`config.mk`:
```
export PLATFORM = asap7
export DESIGN_NAME = match_count_display
export DESIGN_NICKNAME = d
export VERILOG_FILES = /design/src/rtl/match_disp_pkg.sv /design/src/rtl/match_count_display_bcd_digit.sv /design/src/rtl/match_count_display.sv
export SDC_FILE = /design/constraint.sdc
export NUM_CORES = 1
export LEC_CHECK = 0
export ABC_AREA = 0
export BUFFER_PORTS_ARGS = -buffer_cell BUFx2_ASAP7_75t_R
export CAP_MARGIN = 10
export CORE_MARGIN = 1.5
export CORE_UTILIZATION = 40
export CORNER = TC
export DETAILED_ROUTE_END_ITERATION = 12
export PLACE_DENSITY = 0.64
export SLEW_MARGIN = 5
export SYNTH_ARGS = -nofsm -noshare
export SYNTH_HDL_FRONTEND = slang
export SYNTH_SLANG_ARGS = --single-unit
export TNS_END_PERCENT = 30
```
`constraint.sdc`:
```
# times in ps, capacitances in fF
create_clock -name clk -period 280 [get_ports clk]
set_input_delay 28 -clock clk [delete_from_list [all_inputs] [get_ports clk]]
set_output_delay 28 -clock clk [all_outputs]
set_load 3 [all_outputs]
```
`src/rtl/match_disp_pkg.sv`:
```
// Shared constants and helpers for the match-count seven-segment display.
// Segment codes are active-low in {g,f,e,d,c,b,a} order.
package match_disp_pkg;

  localparam logic [6:0] SEG_BLANK = 7'h7F;
  localparam logic [6:0] SEG_0     = 7'h40;
  localparam logic [6:0] SEG_1     = 7'h79;
  localparam logic [6:0] SEG_2     = 7'h24;
  localparam logic [6:0] SEG_3     = 7'h30;
  localparam logic [6:0] SEG_4     = 7'h19;
  localparam logic [6:0] SEG_5     = 7'h12;
  localparam logic [6:0] SEG_6     = 7'h02;
  localparam logic [6:0] SEG_7     = 7'h78;
  localparam logic [6:0] SEG_8     = 7'h00;
  localparam logic [6:0] SEG_9     = 7'h10;

  function automatic logic [6:0] bcd_to_seg(input logic [3:0] d);
    logic [6:0] s;
    case (d)
      4'd0:    s = SEG_0;
      4'd1:    s = SEG_1;
      4'd2:    s = SEG_2;
      4'd3:    s = SEG_3;
      4'd4:    s = SEG_4;
      4'd5:    s = SEG_5;
      4'd6:    s = SEG_6;
      4'd7:    s = SEG_7;
      4'd8:    s = SEG_8;
      4'd9:    s = SEG_9;
      default: s = SEG_BLANK;
    endcase
    return s;
  endfunction

endpackage

```
`src/rtl/match_count_display_bcd_digit.sv`:
```
// One decade of the event counter: wraps 9 -> 0 on inc and offers a carry
// so decades can be chained combinationally.
module bcd_digit (
  input  logic       clk,
  input  logic       rst,
  input  logic       clr,
  input  logic       inc,
  output logic [3:0] q,
  output logic       carry
);

  logic [3:0] q_r;

  // decade register; clr outranks inc
  always_ff @(posedge clk) begin
    if (!rst) begin
      q_r <= 4'd0;
    end else if (clr) begin
      q_r <= 4'd0;
    end else if (inc) begin
      q_r <= (q_r == 4'd9) ? 4'd0 : q_r + 4'd1;
    end else begin
      q_r <= q_r;
    end
  end

  assign q     = q_r;
  assign carry = inc & (q_r == 4'd9);

endmodule

```
`src/rtl/match_count_display.sv`:
```
// Counts rising edges of the detector output in BCD and scans the frozen-able
// snapshot of that count onto an active-low multiplexed seven-segment display.
module match_count_display
  import match_disp_pkg::*;
#(
  parameter int DIGITS      = 4,
  parameter int REFRESH_DIV = 50000,
  parameter int SATURATE    = 1,
  parameter int BLANK_LZ    = 1
) (
  input  logic              clk,
  input  logic              rst,
  input  logic              det,
  input  logic              clr,
  input  logic              hold,
  output logic [DIGITS-1:0] an,
  output logic [6:0]        seg,
  output logic              dp,
  output logic              ovf
);

  localparam int   IDX_W  = (DIGITS > 1) ? $clog2(DIGITS) : 1;
  localparam int   CNT_W  = $clog2(REFRESH_DIV);
  localparam logic SAT_EN = (SATURATE != 0);
  localparam logic LZ_EN  = (BLANK_LZ != 0);

  logic                  det_q_r;
  logic                  ovf_r;
  logic [4*DIGITS-1:0]   snap_r;
  logic [CNT_W-1:0]      ref_cnt_r;
  logic [IDX_W-1:0]      idx_r;
  logic [DIGITS-1:0]     an_r;
  logic [6:0]            seg_r;
  logic                  dp_r;

  logic                  evt_s;
  logic                  all9_s;
  logic                  ovf_set_s;
  logic [4*DIGITS-1:0]   count_s;
  logic [DIGITS:0]       inc_s;
  logic [DIGITS-1:0]     lz_s;
  logic                  lz_hi_s;
  logic [3:0]            digit_s;
  logic                  blank_s;
  logic [DIGITS-1:0]     an_nxt_s;
  logic [6:0]            seg_nxt_s;
  logic                  dp_nxt_s;

  assign evt_s = det & ~det_q_r;

  // In saturate mode the whole chain is frozen at all-9s; in wrap mode the top carry is the wrap.
  assign inc_s[0]  = evt_s & ~clr & ~(SAT_EN & all9_s);
  assign ovf_set_s = SAT_EN ? (evt_s & all9_s) : inc_s[DIGITS];

  for (genvar g = 0; g < DIGITS; g++) begin : g_digit
    bcd_digit u_digit (
      .clk   (clk),
      .rst   (rst),
      .clr   (clr),
      .inc   (inc_s[g]),
      .q     (count_s[4*g +: 4]),
      .carry (inc_s[g+1])
    );
  end

  // all-nines detect across every decade
  always_comb begin
    all9_s = 1'b1;
    for (int i = 0; i < DIGITS; i++) begin
      all9_s = all9_s & (count_s[4*i +: 4] == 4'd9);
    end
  end

  // edge history, sticky overflow and display snapshot
  always_ff @(posedge clk) begin
    if (!rst) begin
      det_q_r <= 1'b0;
      ovf_r   <= 1'b0;
      snap_r  <= '0;
    end else begin
      det_q_r <= det;
      if (clr) begin
        ovf_r <= 1'b0;
      end else if (ovf_set_s) begin
        ovf_r <= 1'b1;
      end else begin
        ovf_r <= ovf_r;
      end
      if (!hold) begin
        snap_r <= count_s;
      end else begin
        snap_r <= snap_r;
      end
    end
  end

  // refresh divider and digit scan index
  always_ff @(posedge clk) begin
    if (!rst) begin
      ref_cnt_r <= '0;
      idx_r     <= '0;
    end else if (ref_cnt_r == CNT_W'(REFRESH_DIV - 1)) begin
      ref_cnt_r <= '0;
      idx_r     <= (idx_r == IDX_W'(DIGITS - 1)) ? '0 : idx_r + IDX_W'(1);
    end else begin
      ref_cnt_r <= ref_cnt_r + CNT_W'(1);
      idx_r     <= idx_r;
    end
  end

  // lz_s[i] is set when snapshot digit i and everything above it are zero
  always_comb begin
    lz_hi_s = 1'b1;
    lz_s    = '0;
    for (int i = DIGITS - 1; i >= 0; i--) begin
      lz_hi_s = lz_hi_s & (snap_r[4*i +: 4] == 4'd0);
      lz_s[i] = lz_hi_s;
    end
  end

  // scan mux and decode feeding the output registers
  always_comb begin
    digit_s   = snap_r[4*int'(idx_r) +: 4];
    blank_s   = LZ_EN & (idx_r != IDX_W'(0)) & lz_s[idx_r];
    an_nxt_s  = ~(DIGITS'(1) << idx_r);
    seg_nxt_s = blank_s ? SEG_BLANK : bcd_to_seg(digit_s);
    dp_nxt_s  = ~((idx_r == IDX_W'(0)) & ovf_r);
  end

  // registered pin drivers
  always_ff @(posedge clk) begin
    if (!rst) begin
      an_r  <= '1;
      seg_r <= SEG_BLANK;
      dp_r  <= 1'b1;
    end else begin
      an_r  <= an_nxt_s;
      seg_r <= seg_nxt_s;
      dp_r  <= dp_nxt_s;
    end
  end

  assign an  = an_r;
  assign seg = seg_r;
  assign dp  = dp_r;
  assign ovf = ovf_r;

endmodule
```
* After elaboration in Yosys (flattened, before gate mapping)
Memory sizes are Yosys's and may differ from the RTL's. A register that Yosys moved wholly into a read port is not among the register bits.
Index checks and enable logic that the tools add are counted.
** Storage, ports and cells
- Register bits :: 57
- ROM bits :: 112
- Bits of input ports :: 5
- Logic and storage cells :: 64
- Memories :: 1
** Operators by class
- Add/sub/neg operators :: 6
- Order comparisons :: 1
- Equality and inequality tests :: 6
- Shift operators :: 2
- Mux-type cells :: 7
- Bitwise gates (word level) :: 21
- Reduce and logical (&&, ||, !) cells :: 9
** Memory list
- (name not given) :: depth 16, width 7, read ports 1, clocked after memory_dff 1, wr ports 0, RTL line match_disp_pkg.sv:19 : case (d)
** Operator list (number)
- 16-bit by 1-bit adder with 16-bit output (second input constant) :: 1
- 4-bit by 1-bit adder with 4-bit output (second input constant) :: 4
- 16-bit equality test (second input constant) :: 1
- 4-bit equality test (second input constant) :: 4
- 4-bit zero test :: 4
- 4-bit 2-to-1 mux :: 4
- 16-bit by 5-bit indexed part select with 4-bit output :: 1
- 1-bit AND :: 15
- 2-bit OR reduction :: 3
- 1-bit inverter :: 5
- 4-bit inverter :: 1
- 1-bit by 2-bit left shift with 4-bit output (first input constant) :: 1
- 2-bit by 3-bit < comparator with 1-bit output (second input constant) :: 1
- 2-bit by 1-bit adder with 2-bit output (second input constant) :: 1
- 1-bit binary-select mux with 2-bit select :: 1
- 2-bit equality test (second input constant) :: 1
- 2-bit zero test :: 1
- 2-bit 2-to-1 mux :: 1
- 2-bit nonzero test :: 1
- 1-bit 2-to-1 mux :: 1

* Depth between registers and ports, before layout
Gate-level depths: netlist (run 1).
- Depth in word-level cells :: 9
- Gate-level depth with buffers :: 6

* Hierarchy
From an unflattened synthesis (run 1), not the netlist that was laid out.
** Unflattened totals
- Cells, all modules :: 357
- Area total of the unflattened synthesis :: 46.335 sq um
** By module, submodules not included
- match_count_display :: instances 1, cells each 249, area an instance 33.097 sq um, sequential area each 13.997 sq um
- bcd_digit :: instances 4, cells each 27, area an instance 3.310 sq um, sequential area each 1.166 sq um

* Worst setup path before layout (run 1)
Ideal clock, no wire load.
- Kind :: register to register
- Start :: register ref_cnt_r[0]
- End :: register ref_cnt_r[15]
- Arrival time :: 280.8 ps
- Required time :: 265.5 ps
- Setup slack :: -15.4 ps
- Stages on the path, launching flop included :: 6
- Buffers on the path :: 0
- Path through :: DFFHQNx1 > OR5x1 > OR3x2 > OR5x1 > XOR2x2 > AND2x4
** On the way
- Longest elaborated chain between the ends :: 2
- Elaborated cells on any way between the ends :: 3
- Those cells by class :: add/sub (1); eq/ne (1); reduce/logical (1)
** Ends and longest elaborated chain
- start: declaration :: RTL line match_count_display.sv:30 : logic [CNT_W-1:0] ref_cnt_r;
- start signal: assignment :: RTL line match_count_display.sv:106 : ref_cnt_r <= ref_cnt_r + CNT_W'(1);
- branches (longest 2 deep; another with 16-bit by 1-bit adder with 16-bit output)
Parallel ways; which one is timed is not known.
A chain may end at the register's enable or synchronous reset.

* Final worst setup path (run 1)
Ends and elaborated chain as after synthesis.

==> impl_metrics.env, run 1 <==
export IMPL_clk_path_buf_depth=2
export IMPL_final_util_pct=48.0
export IMPL_max_slew_margin_pct=57.4
export IMPL_period_share_pct=98.5
export IMPL_cp_slowest_cell="DFFHQNx1"
export IMPL_startpoint_type="register"
export IMPL_yosysWarnings=1
export IMPL_nNetsFinal=396
export IMPL_insertion_delay_ps=62
export IMPL_syn_nets=347
export IMPL_ys_ff_latch=64
export IMPL_yosysUniqueCellTypes=33
export IMPL_cts_sinks=64
export IMPL_setup_viol=0
export IMPL_hpwl_um=567
export IMPL_hp_class="input port to register"
export IMPL_yosys_area_top_type="DFFHQNx1"
export IMPL_required_ps=330
export IMPL_die_area_um2=186
export IMPL_initial_utilization_pct=41.7
export IMPL_area_growth_pct=14.9
export IMPL_drive_gt1_share_pct=37.2
export IMPL_pin_count=18
export IMPL_synthTopCellsByArea="DFFHQNx1, NAND2x1, OA211x2"
export IMPL_crit_fanout=4
export IMPL_diodes=0
export IMPL_crit_family="simple AND/OR/NAND/NOR gates"
export IMPL_clockRootBuffer="BUFx2"
export IMPL_yosysMostFrequentCell="DFFHQNx1"
export IMPL_ctsHtreeMaxLevel=3
export IMPL_dpl_instance_area_um2=50.4
export IMPL_status="complete, no violations"
export IMPL_slew_viol_final=0
export IMPL_setup_slack_ps=4.16
export IMPL_cp_num_buf_inv=0
export IMPL_clk_pin_slew_ps=31
export IMPL_syn_inst=342
export IMPL_synth_main_ff_cell="DFFHQNx1"
export IMPL_wl_per_cell_um=1.56
export IMPL_fin_crit_ps=276
export IMPL_vias_per_cell=6.42
export IMPL_rsz0062_at_grt="yes"
export IMPL_final_cell_area_um2=52.1
export IMPL_routed_wl_um=737
export IMPL_seq_area_um2=18.7
export IMPL_cpMostUsedCell="OR5x1"
export IMPL_cts_buffers=9
export IMPL_grt_pass1_wl_um=1240
export IMPL_core_area_um2=109
export IMPL_dpl_worst_slack_ps=7.31
export IMPL_synth_common_cells="DFFHQNx1, INVx1, NAND2x1, OA211x2, AND3x1"
export IMPL_multi_input_area_um2=24.0
export IMPL_max_stage_delay_ps=66
export IMPL_yosysSeqAreaShare_pct=41.2
export IMPL_vdd_drop_max_mv=3.61
export IMPL_synth_top_area_share_pct=41.2
export IMPL_drtPass1Iterations=2
export IMPL_route_detailed_drc=0
export IMPL_grt_pass1_vias=2843
export IMPL_grt_ovfl_total=0
export IMPL_end_kind="register"
export IMPL_row_count=38
export IMPL_ys_async_sr_fraction_pct=0
export IMPL_avgSynthCellArea_um2=0.133
export IMPL_gp_congestion=0.550
export IMPL_hold_violations=0
export IMPL_leakagePower_nw=47.9
export IMPL_power_density_mw_per_mm2=9370
export IMPL_synth_area_um2=45.3
export IMPL_fillers=525
export IMPL_cts_tree="built"
export IMPL_vias=3023
export IMPL_ant_nets=0
export IMPL_fmax_mhz=3630
export IMPL_maxCapViolCount=0
export IMPL_drt_initial_drc_count=44
export IMPL_dieHeight_um=13.6
export IMPL_portBuffers=17
export IMPL_chipWidth_um=13.6
export IMPL_crit_arrival_ps=326
export IMPL_gr_usage_all_layers_pct=5.06
export IMPL_worst_slew_pin_transition_ps=136
export IMPL_grt_max_degree=33
export IMPL_critPathKind="register to register"
export IMPL_path_cells="OR5x1 -> OR3x2 -> OR5x1 -> XOR2x2 -> AND2x4"
export IMPL_skew_ps=5.98
[final timing paths]
kind / startpoint / cells after the start / slack, ps / end
setup / recovery: ref_cnt_r[0] / 5 / 4 / ref_cnt_r[15]
hold / removal: rst / 3 / 10 / ref_cnt_r[3]
setup reg to reg: ref_cnt_r[0] / 5 / 4 / ref_cnt_r[15]
hold reg to reg: ref_cnt_r[14] / 2 / 69 / ref_cnt_r[14]
[kinds of logic after synthesis]
family | Yosys count | synth area share, %
AND/OR/NAND/NOR | 145 | 29.9
buffers and inverters | 53 | 5.92
XOR/XNOR | 6 | 2.12
AO/OA/AOI/OAI | 74 | 20.8
flip-flops | 64 | 41.2
[where the power goes]
part	switching, W	internal, W	leakage (nW)
clock network	0.0000922	0.0000662	1.42
logic	0.0000247	0.0000247	32.3
registers	0.00000469	0.000276	14.2
[flip-flops by register name (all words and copies together) (netlist names)]
name / flops
g_digit.u_digit.q: 16
ref_cnt_r: 16
snap_r: 16
seg: 7
an: 4
idx_r: 2
det_q_r: 1
dp: 1
ovf: 1
[area by class of cell]
class / count / area share, %
multi-input combinational: 225 / 46.0
sequential: 64 / 35.8
timing repair buffer: 50 / 7.92
tap: 76 / 4.25
inverter: 41 / 3.44
clock buffer: 13 / 2.24
clock inverter: 2 / 0.280
[worst reg2reg max path, stage delays in order, from the launching register on]
cell,delay (ps)
DFFHQNx1,66
OR5x1,51
OR3x2,39
OR5x1,53
XOR2x2,38
AND2x4,18
[per-layer routing]
metal  wire length (um)  up-vias  track usage, %
M4                   34       12            1.99
M7                    0        -               0
M1                    -     1302               -
M5                   14        0            1.33
M2                  343     1626            11.8
M3                  345       83            9.56
M6                    0        0               0
[placed cells by master, fill, tap and decap left out, types with 3 or more instances in the layout]
master    instances
AO211x2           6
OR4x1            10
NOR2x1            3
BUFx2            31
NAND2x1          41
NAND3x1           3
AND4x1           10
OR5x1             4
INVx1            41
OA211x2          25
AO21x1           16
OR3x1            14
AND5x1            4
AND3x1           23
AND2x2           21
OAI21x1           4
OA21x2           10
BUFx3            28
AOI211x1          5
OR2x2             9
DFFHQNx1         64
XNOR2x2           4
[timing repair]
action                     in CTS  in global routing
setup buffers                   0                  1
hold buffers                    4                  0
resized for setup               0                  0
hold endpoints to repair        7                  0
setup endpoints to repair       0                  2
[stage by stage]
step	TNS [ps]	power [W]	cells	hold slack, ps
after floorplan	-15.4	0.000331	342	35.0
after global placement	0	0.000340	451	53.1
after detailed placement	0	0.000341	451	53.2
after CTS	0	0.000491	470	7.99
after global routing	-4.56	0.000503	471	4.72
final	0	0.000488	471	10.1
(Power assumes the default switching activity.)
==> run 2: changes to the inputs <==
--- a/config.mk
+++ b/config.mk
@@ -8,11 +8,13 @@
 export ABC_AREA = 0
 export BUFFER_PORTS_ARGS = -buffer_cell BUFx2_ASAP7_75t_R
 export CAP_MARGIN = 10
+export CELL_PAD_IN_SITES_DETAIL_PLACEMENT = 0
+export CELL_PAD_IN_SITES_GLOBAL_PLACEMENT = 1
 export CORE_MARGIN = 1.5
 export CORE_UTILIZATION = 40
 export CORNER = TC
 export DETAILED_ROUTE_END_ITERATION = 12
-export PLACE_DENSITY = 0.64
+export PLACE_DENSITY = 0.75
 export SLEW_MARGIN = 5
 export SYNTH_ARGS = -nofsm -noshare
 export SYNTH_HDL_FRONTEND = slang
==> run 2 against run 1 <==
  * Core utilization increased by 0.56 points
  * Global-route usage up 0.057 points
  * Final cell count did not move
  * Critical path depth unchanged
  * Total power up 11%
  * Worst setup slack worse by 1.0 ps
  * Die area did not move
  * Via count fell by 0.13%
  * Worst hold slack improved by 0.62 ps
  * Sequential power hardly changed
  * Largest cell class unchanged
  * Clock-buffer cell count rose by 1
  * First-iteration DRC count increased by 98%
==> impl_metrics.env, run 2 (synthesis results as in run 1) <==
export IMPL_status="complete, no violations"
export IMPL_critPathKind="register to register"
export IMPL_crit_fanout=4
export IMPL_finalNonFillerCells=471
export IMPL_clk_pin_slew_ps=35
export IMPL_drive_gt1_share_pct=37.2
export IMPL_period_share_pct=98.9
export IMPL_ctsHtreeMaxLevel=3
export IMPL_highest_layer="M5"
export IMPL_cpMostUsedCell="OR5x1"
export IMPL_grt_pass1_wl_um=1250
export IMPL_cts_tree="built"
export IMPL_grt_pass1_vias=2751
export IMPL_comb_power_share_pct=9.0
export IMPL_nNetsFinal=395
export IMPL_cp_slowest_cell="DFFHQNx1"
export IMPL_slew_viol_final=0
export IMPL_maxCapViolCount=0
export IMPL_drtPass1Iterations=4
export IMPL_hp_class="input port to register"
export IMPL_portBuffers=17
export IMPL_clkPwrFrac_pct=39.0
export IMPL_p_int_w=0.000411
export IMPL_vias_per_cell=6.41
export IMPL_chipWidth_um=13.6
export IMPL_pin_count=18
export IMPL_end_kind="register"
export IMPL_power_total_w=0.000540
export IMPL_fin_crit_ps=277
export IMPL_routed_wl_um=730
export IMPL_insertion_delay_ps=64
export IMPL_cts_setup_buffers=0
export IMPL_crit_arrival_ps=329
export IMPL_ant_nets=0
export IMPL_diodes=0
export IMPL_grt_max_degree=33
export IMPL_wl_per_cell_um=1.55
export IMPL_route_detailed_drc=0
export IMPL_most_common_layout_cells="DFFHQNx1, INVx1, NAND2x1, BUFx2, BUFx3"
export IMPL_fmax_mhz=3610
export IMPL_core_area_um2=109
export IMPL_switching_power_w=0.000129
export IMPL_drt_initial_drc_count=87
export IMPL_hold_violations=0
export IMPL_wl_m3_um=344
export IMPL_skew_ps=6.23
export IMPL_dieHeight_um=13.6
export IMPL_power_density_mw_per_mm2=10200
export IMPL_grt_ovfl_total=0
export IMPL_clk_path_buf_depth=2
export IMPL_path_cells="OR5x1 -> OR3x2 -> OR5x1 -> XOR2x2 -> AND2x4"
export IMPL_row_count=38
export IMPL_fin_hold_ws_ps=10.7
export IMPL_gp_congestion=0.531
export IMPL_die_area_um2=186
export IMPL_wl_m4_um=45
export IMPL_leakagePower_nw=49.2
export IMPL_vdd_drop_max_mv=5.06
export IMPL_p_sw_share_pct=23.9
export IMPL_hold_start="clr"
export IMPL_cts_sinks=64
export IMPL_final_common_cell="DFFHQNx1"
export IMPL_rr_startpoint="ref_cnt_r[1]"
export IMPL_clockRootBuffer="BUFx2"
export IMPL_startpoint_type="register"
export IMPL_worst_slew_pin_transition_ps=138
export IMPL_required_ps=332
export IMPL_cts_buffers=9
export IMPL_hpwl_um=555
export IMPL_power_share_sequential_pct=52.0
export IMPL_critPathLaunch="ref_cnt_r[1]"
export IMPL_wl_m2_um=326
export IMPL_initial_utilization_pct=41.7
export IMPL_setup_viol=0
export IMPL_vias=3019
export IMPL_dp_cells=453
export IMPL_gr_usage_all_layers_pct=5.11
export IMPL_area_growth_pct=16.3
export IMPL_rsz0062_at_grt="yes"
export IMPL_max_slew_margin_pct=57.0
export IMPL_max_stage_delay_ps=65
run 2: cell types whose count changed in the layout (fill, tap and decap cells not counted):
| cell | delta |
|---|---|
| AND2x2 | -1 |
| AND2x4 | +1 |
| BUFx10 | +1 |
| BUFx2 | -2 |
| BUFx24 | +1 |
| BUFx4f | -1 |
| BUFx6f | +1 |
| INVx3 | -1 |
| INVx5 | +1 |
run 2: final timing paths:
kind,end,cells after the start,slack (ps)
max,ref_cnt_r[15],5,3
min reg2reg,ref_cnt_r[14],2,68
min,g_digit[3].u_digit.q[3],4,11
max reg2reg,ref_cnt_r[15],5,3
run 2: cell type report:
type                    instances  area [um^2]
multi-input cells             225         24.0
repair buffers                 49         4.13
flip-flops and latches         64         18.7
clock buffers                  14         1.69
clock inverters                 2        0.175
fillers                       589         55.9
well taps                      76         2.22
inverters                      41         1.79
run 2: through the flow:
| stage | utilization (%) | setup slack [ps] | area [um^2] | setup TNS [ps] |
|---|---|---|---|---|
| 3_3_place_gp | 46.6 | 8.07 | 50.6 | 0 |
| 6_report | 48.5 | 3.13 | 52.7 | 0 |
| 2_1_floorplan | - | -15.4 | 45.3 | -15.4 |
| 5_1_grt | 48.5 | -3.77 | 52.7 | -6.03 |
| 3_5_place_dp | 46.6 | 6.18 | 50.6 | 0 |
| 4_1_cts | 48.5 | 3.31 | 52.6 | 0 |
run 2: layer usage:
metal / vias up / global-route usage [%]
M5: 0 / 1.38
M1: 1301 / -
M3: 88 / 9.76
M6: 0 / 0
M4: 18 / 2.17
M7: - / 0
M2: 1612 / 11.7
run 2: power by group through the flow:
stage | combinational [W] | clock [W] | sequential, W
after floorplan | 0.0000379 | 0 | 0.000293
after global placement | 0.0000482 | 0 | 0.000292
after detailed placement | 0.0000483 | 0 | 0.000292
after CTS | 0.0000489 | 0.000214 | 0.000281
after global routing | 0.0000514 | 0.000223 | 0.000281
final | 0.0000487 | 0.000210 | 0.000280
run 2: worst max-delay path: cells and delay by family, from the launching register on:
kind                      cells  cell delay, ps
DFF                           1              65
and+or+nand+nor               4             165
xor gates and xnor gates      1              37
run 2: timing repair:
item / in CTS / in global routing
resized for setup: 0 / 1
hold endpoints to repair: 1 / 0
endpoints found under the setup margin: 0 / 9
hold buffers: 2 / 0
==> run 3: changes to the inputs <==
--- a/config.mk
+++ b/config.mk
@@ -11,10 +11,12 @@
 export CELL_PAD_IN_SITES_DETAIL_PLACEMENT = 0
 export CELL_PAD_IN_SITES_GLOBAL_PLACEMENT = 1
 export CORE_MARGIN = 1.5
-export CORE_UTILIZATION = 40
+export CORE_UTILIZATION = 44
 export CORNER = TC
 export DETAILED_ROUTE_END_ITERATION = 12
-export PLACE_DENSITY = 0.75
+export HOLD_SLACK_MARGIN = 3.0
+export PLACE_DENSITY = 0.81
+export REMOVE_ABC_BUFFERS = 1
 export SLEW_MARGIN = 5
 export SYNTH_ARGS = -nofsm -noshare
 export SYNTH_HDL_FRONTEND = slang
==> run 3 against run 2 <==
  * Wire length is 2.2% higher
  * Core utilization is 3.8 points higher
  * Sequential power hardly changed
  * Clock-buffer cell count stayed put
  * Clock skew is 0.41 ps lower
  * Largest cell class unchanged
  * Critical path type unchanged
  * Total power is 0.81% lower
  * Critical path depth stayed put
==> impl_metrics.env, run 3 (synthesis results as in run 1) <==
export IMPL_status="complete, no violations"
export IMPL_wl_per_cell_um=1.58
export IMPL_crit_arrival_ps=325
export IMPL_worstReg2RegEnd="ref_cnt_r[15]"
export IMPL_path_cells="OR5x1 -> OR3x2 -> OR5x1 -> XOR2x2 -> AND2x4"
export IMPL_fillers=536
export IMPL_diodes=0
export IMPL_fmax_mhz=3660
export IMPL_worst_slew_pin_transition_ps=133
export IMPL_grt_pass1_wl_um=1260
export IMPL_end_kind="register"
export IMPL_comb_power_share_pct=9.1
export IMPL_seq_area_um2=18.7
export IMPL_crit_fanout=3
export IMPL_ctsHtreeMaxLevel=3
export IMPL_period_share_pct=97.5
export IMPL_multi_input_area_um2=24.0
export IMPL_critPathLaunch="ref_cnt_r[3]"
export IMPL_p_int_w=0.000405
export IMPL_maxCapViolCount=0
export IMPL_nNetsFinal=398
export IMPL_rr_startpoint="ref_cnt_r[3]"
export IMPL_switching_power_w=0.000130
export IMPL_die_area_um2=173
export IMPL_initial_utilization_pct=44.9
export IMPL_crit_family="simple AND/OR/NAND/NOR gates"
export IMPL_cts_sinks=64
export IMPL_clk_path_buf_depth=2
export IMPL_row_count=37
export IMPL_pin_count=18
export IMPL_area_growth_pct=16.4
export IMPL_finalNonFillerCells=472
export IMPL_vias=3048
export IMPL_setup_viol=0
export IMPL_rsz0062_at_grt="no"
export IMPL_max_stage_delay_ps=59
export IMPL_insertion_delay_ps=63
export IMPL_portBuffers=17
export IMPL_dpl_worst_slack_ps=9.48
export IMPL_chipWidth_um=13.1
export IMPL_cts_buffers=9
export IMPL_cp_slowest_cell="DFFHQNx1"
export IMPL_slew_viol_final=0
export IMPL_dp_cells=452
export IMPL_crit_path_end="ref_cnt_r[15]"
export IMPL_max_slew_margin_pct=58.3
export IMPL_reg2reg_slack_ps=7
export IMPL_drtPass1Iterations=4
export IMPL_cp_depth=5
export IMPL_grt_max_degree=33
export IMPL_startpoint_type="register"
export IMPL_leakagePower_nw=49.3
export IMPL_clkPwrFrac_pct=38.5
export IMPL_ant_nets=0
export IMPL_grt_ovfl_total=0
export IMPL_final_common_cell="DFFHQNx1"
export IMPL_hold_violations=0
export IMPL_r2r_worst_path_cells=5
export IMPL_vdd_drop_max_mv=3.79
export IMPL_required_ps=332
export IMPL_most_common_layout_cells="DFFHQNx1, INVx1, NAND2x1, BUFx2, BUFx3"
export IMPL_skew_ps=5.83
export IMPL_clockRootBuffer="BUFx2"
export IMPL_cts_tree="built"
export IMPL_route_detailed_drc=0
export IMPL_clk_pin_slew_ps=34
export IMPL_grt_pass1_vias=2843
export IMPL_drive_gt1_share_pct=37.7
export IMPL_vias_per_cell=6.46
export IMPL_hpwl_um=566
export IMPL_power_density_mw_per_mm2=10100
export IMPL_routed_wl_um=746
export IMPL_power_share_sequential_pct=52.3
export IMPL_gp_congestion=0.535
export IMPL_hp_class="input port to register"
export IMPL_critPathKind="register to register"
export IMPL_dieHeight_um=13.1
export IMPL_setup_slack_ps=7.11
export IMPL_core_area_um2=101
export IMPL_cpMostUsedCell="OR5x1"
export IMPL_gr_usage_all_layers_pct=5.40
export IMPL_p_sw_share_pct=24.3
export IMPL_cp_num_buf_inv=0
export IMPL_fin_crit_ps=273
export IMPL_drt_initial_drc_count=106
-- run 3: changes by cell type in the layout (fill, tap and decap cells not counted) --
cell,previous run,this run
BUFx10,2,1
BUFx2,29,30
BUFx3,28,30
BUFx4f,1,3
BUFx6f,2,1
-- run 3: how the worst min path moves through the flow --
stage | from | end | slack (ps) | depth (start not counted)
final | clr | g_digit[3].u_digit.q[3] | 17 | 4
after global routing | rst | g_digit[3].u_digit.q[3] | 12 | 4
after CTS | clr | g_digit[3].u_digit.q[3] | 14 | 4
after detailed placement | det | det_q_r | 53 | 2
after global placement | det | det_q_r | 53 | 2
after floorplan | rst | idx_r[0] | 30 | 1
-- run 3: layer usage --
metal	vias to the layer above	global-route usage, %	routed length, um
M7	-	0	0
M6	0	0	0
M5	0	1.94	17
M4	15	1.67	35
M3	83	10.3	366
M2	1643	12.4	327
M1	1307	-	-
-- run 3: worst min-delay path: cells and delay by family --
kind / cells / cell delay [ps]
and+or+nand+nor: 1 / 21
AOI/OAI and AO/OA: 1 / 13
buffers and inverters: 2 / 32
-- run 3: area by class of cell --
cell class              instances  share of cell area [%]
clock buffers                  14                    3.12
clock inverters                 2                   0.331
repair buffers                 52                    8.15
multi-input cells             225                    45.6
well taps                      74                    4.09
flip-flops and latches         64                    35.4
inverters                      41                    3.40
-- run 3: per-stage QoR --
stage	total power [W]	cell area [um^2]	utilization (%)	hold WS (ps)	setup TNS [ps]
after floorplan	0.000326	44.4	-	29.9	-89.8
after global placement	0.000339	50.6	50.2	53.0	0
after detailed placement	0.000340	50.6	50.2	53.3	0
after CTS	0.000539	52.7	52.3	14.2	0
after global routing	0.000550	52.8	52.3	12.5	0
final	0.000535	52.8	52.3	16.6	0
-- run 3: what timing repair did --
item / CTS / global route
gates resized for setup: 0 / 1
endpoints found under the setup margin: 0 / 12
setup buffers: 0 / 0
endpoints found under the hold margin: 2 / 0
hold buffers: 4 / 0
-- run 3: power by group through the flow --
| stage | Combinational, W | Sequential, W | Clock, W |
|---|---|---|---|
| 3_5_place_dp | 0.0000480 | 0.000292 | 0 |
| 2_1_floorplan | 0.0000334 | 0.000293 | 0 |
| 5_1_grt | 0.0000517 | 0.000280 | 0.000218 |
| 3_3_place_gp | 0.0000476 | 0.000292 | 0 |
| 6_report | 0.0000489 | 0.000280 | 0.000206 |
| 4_1_cts | 0.0000490 | 0.000280 | 0.000210 |
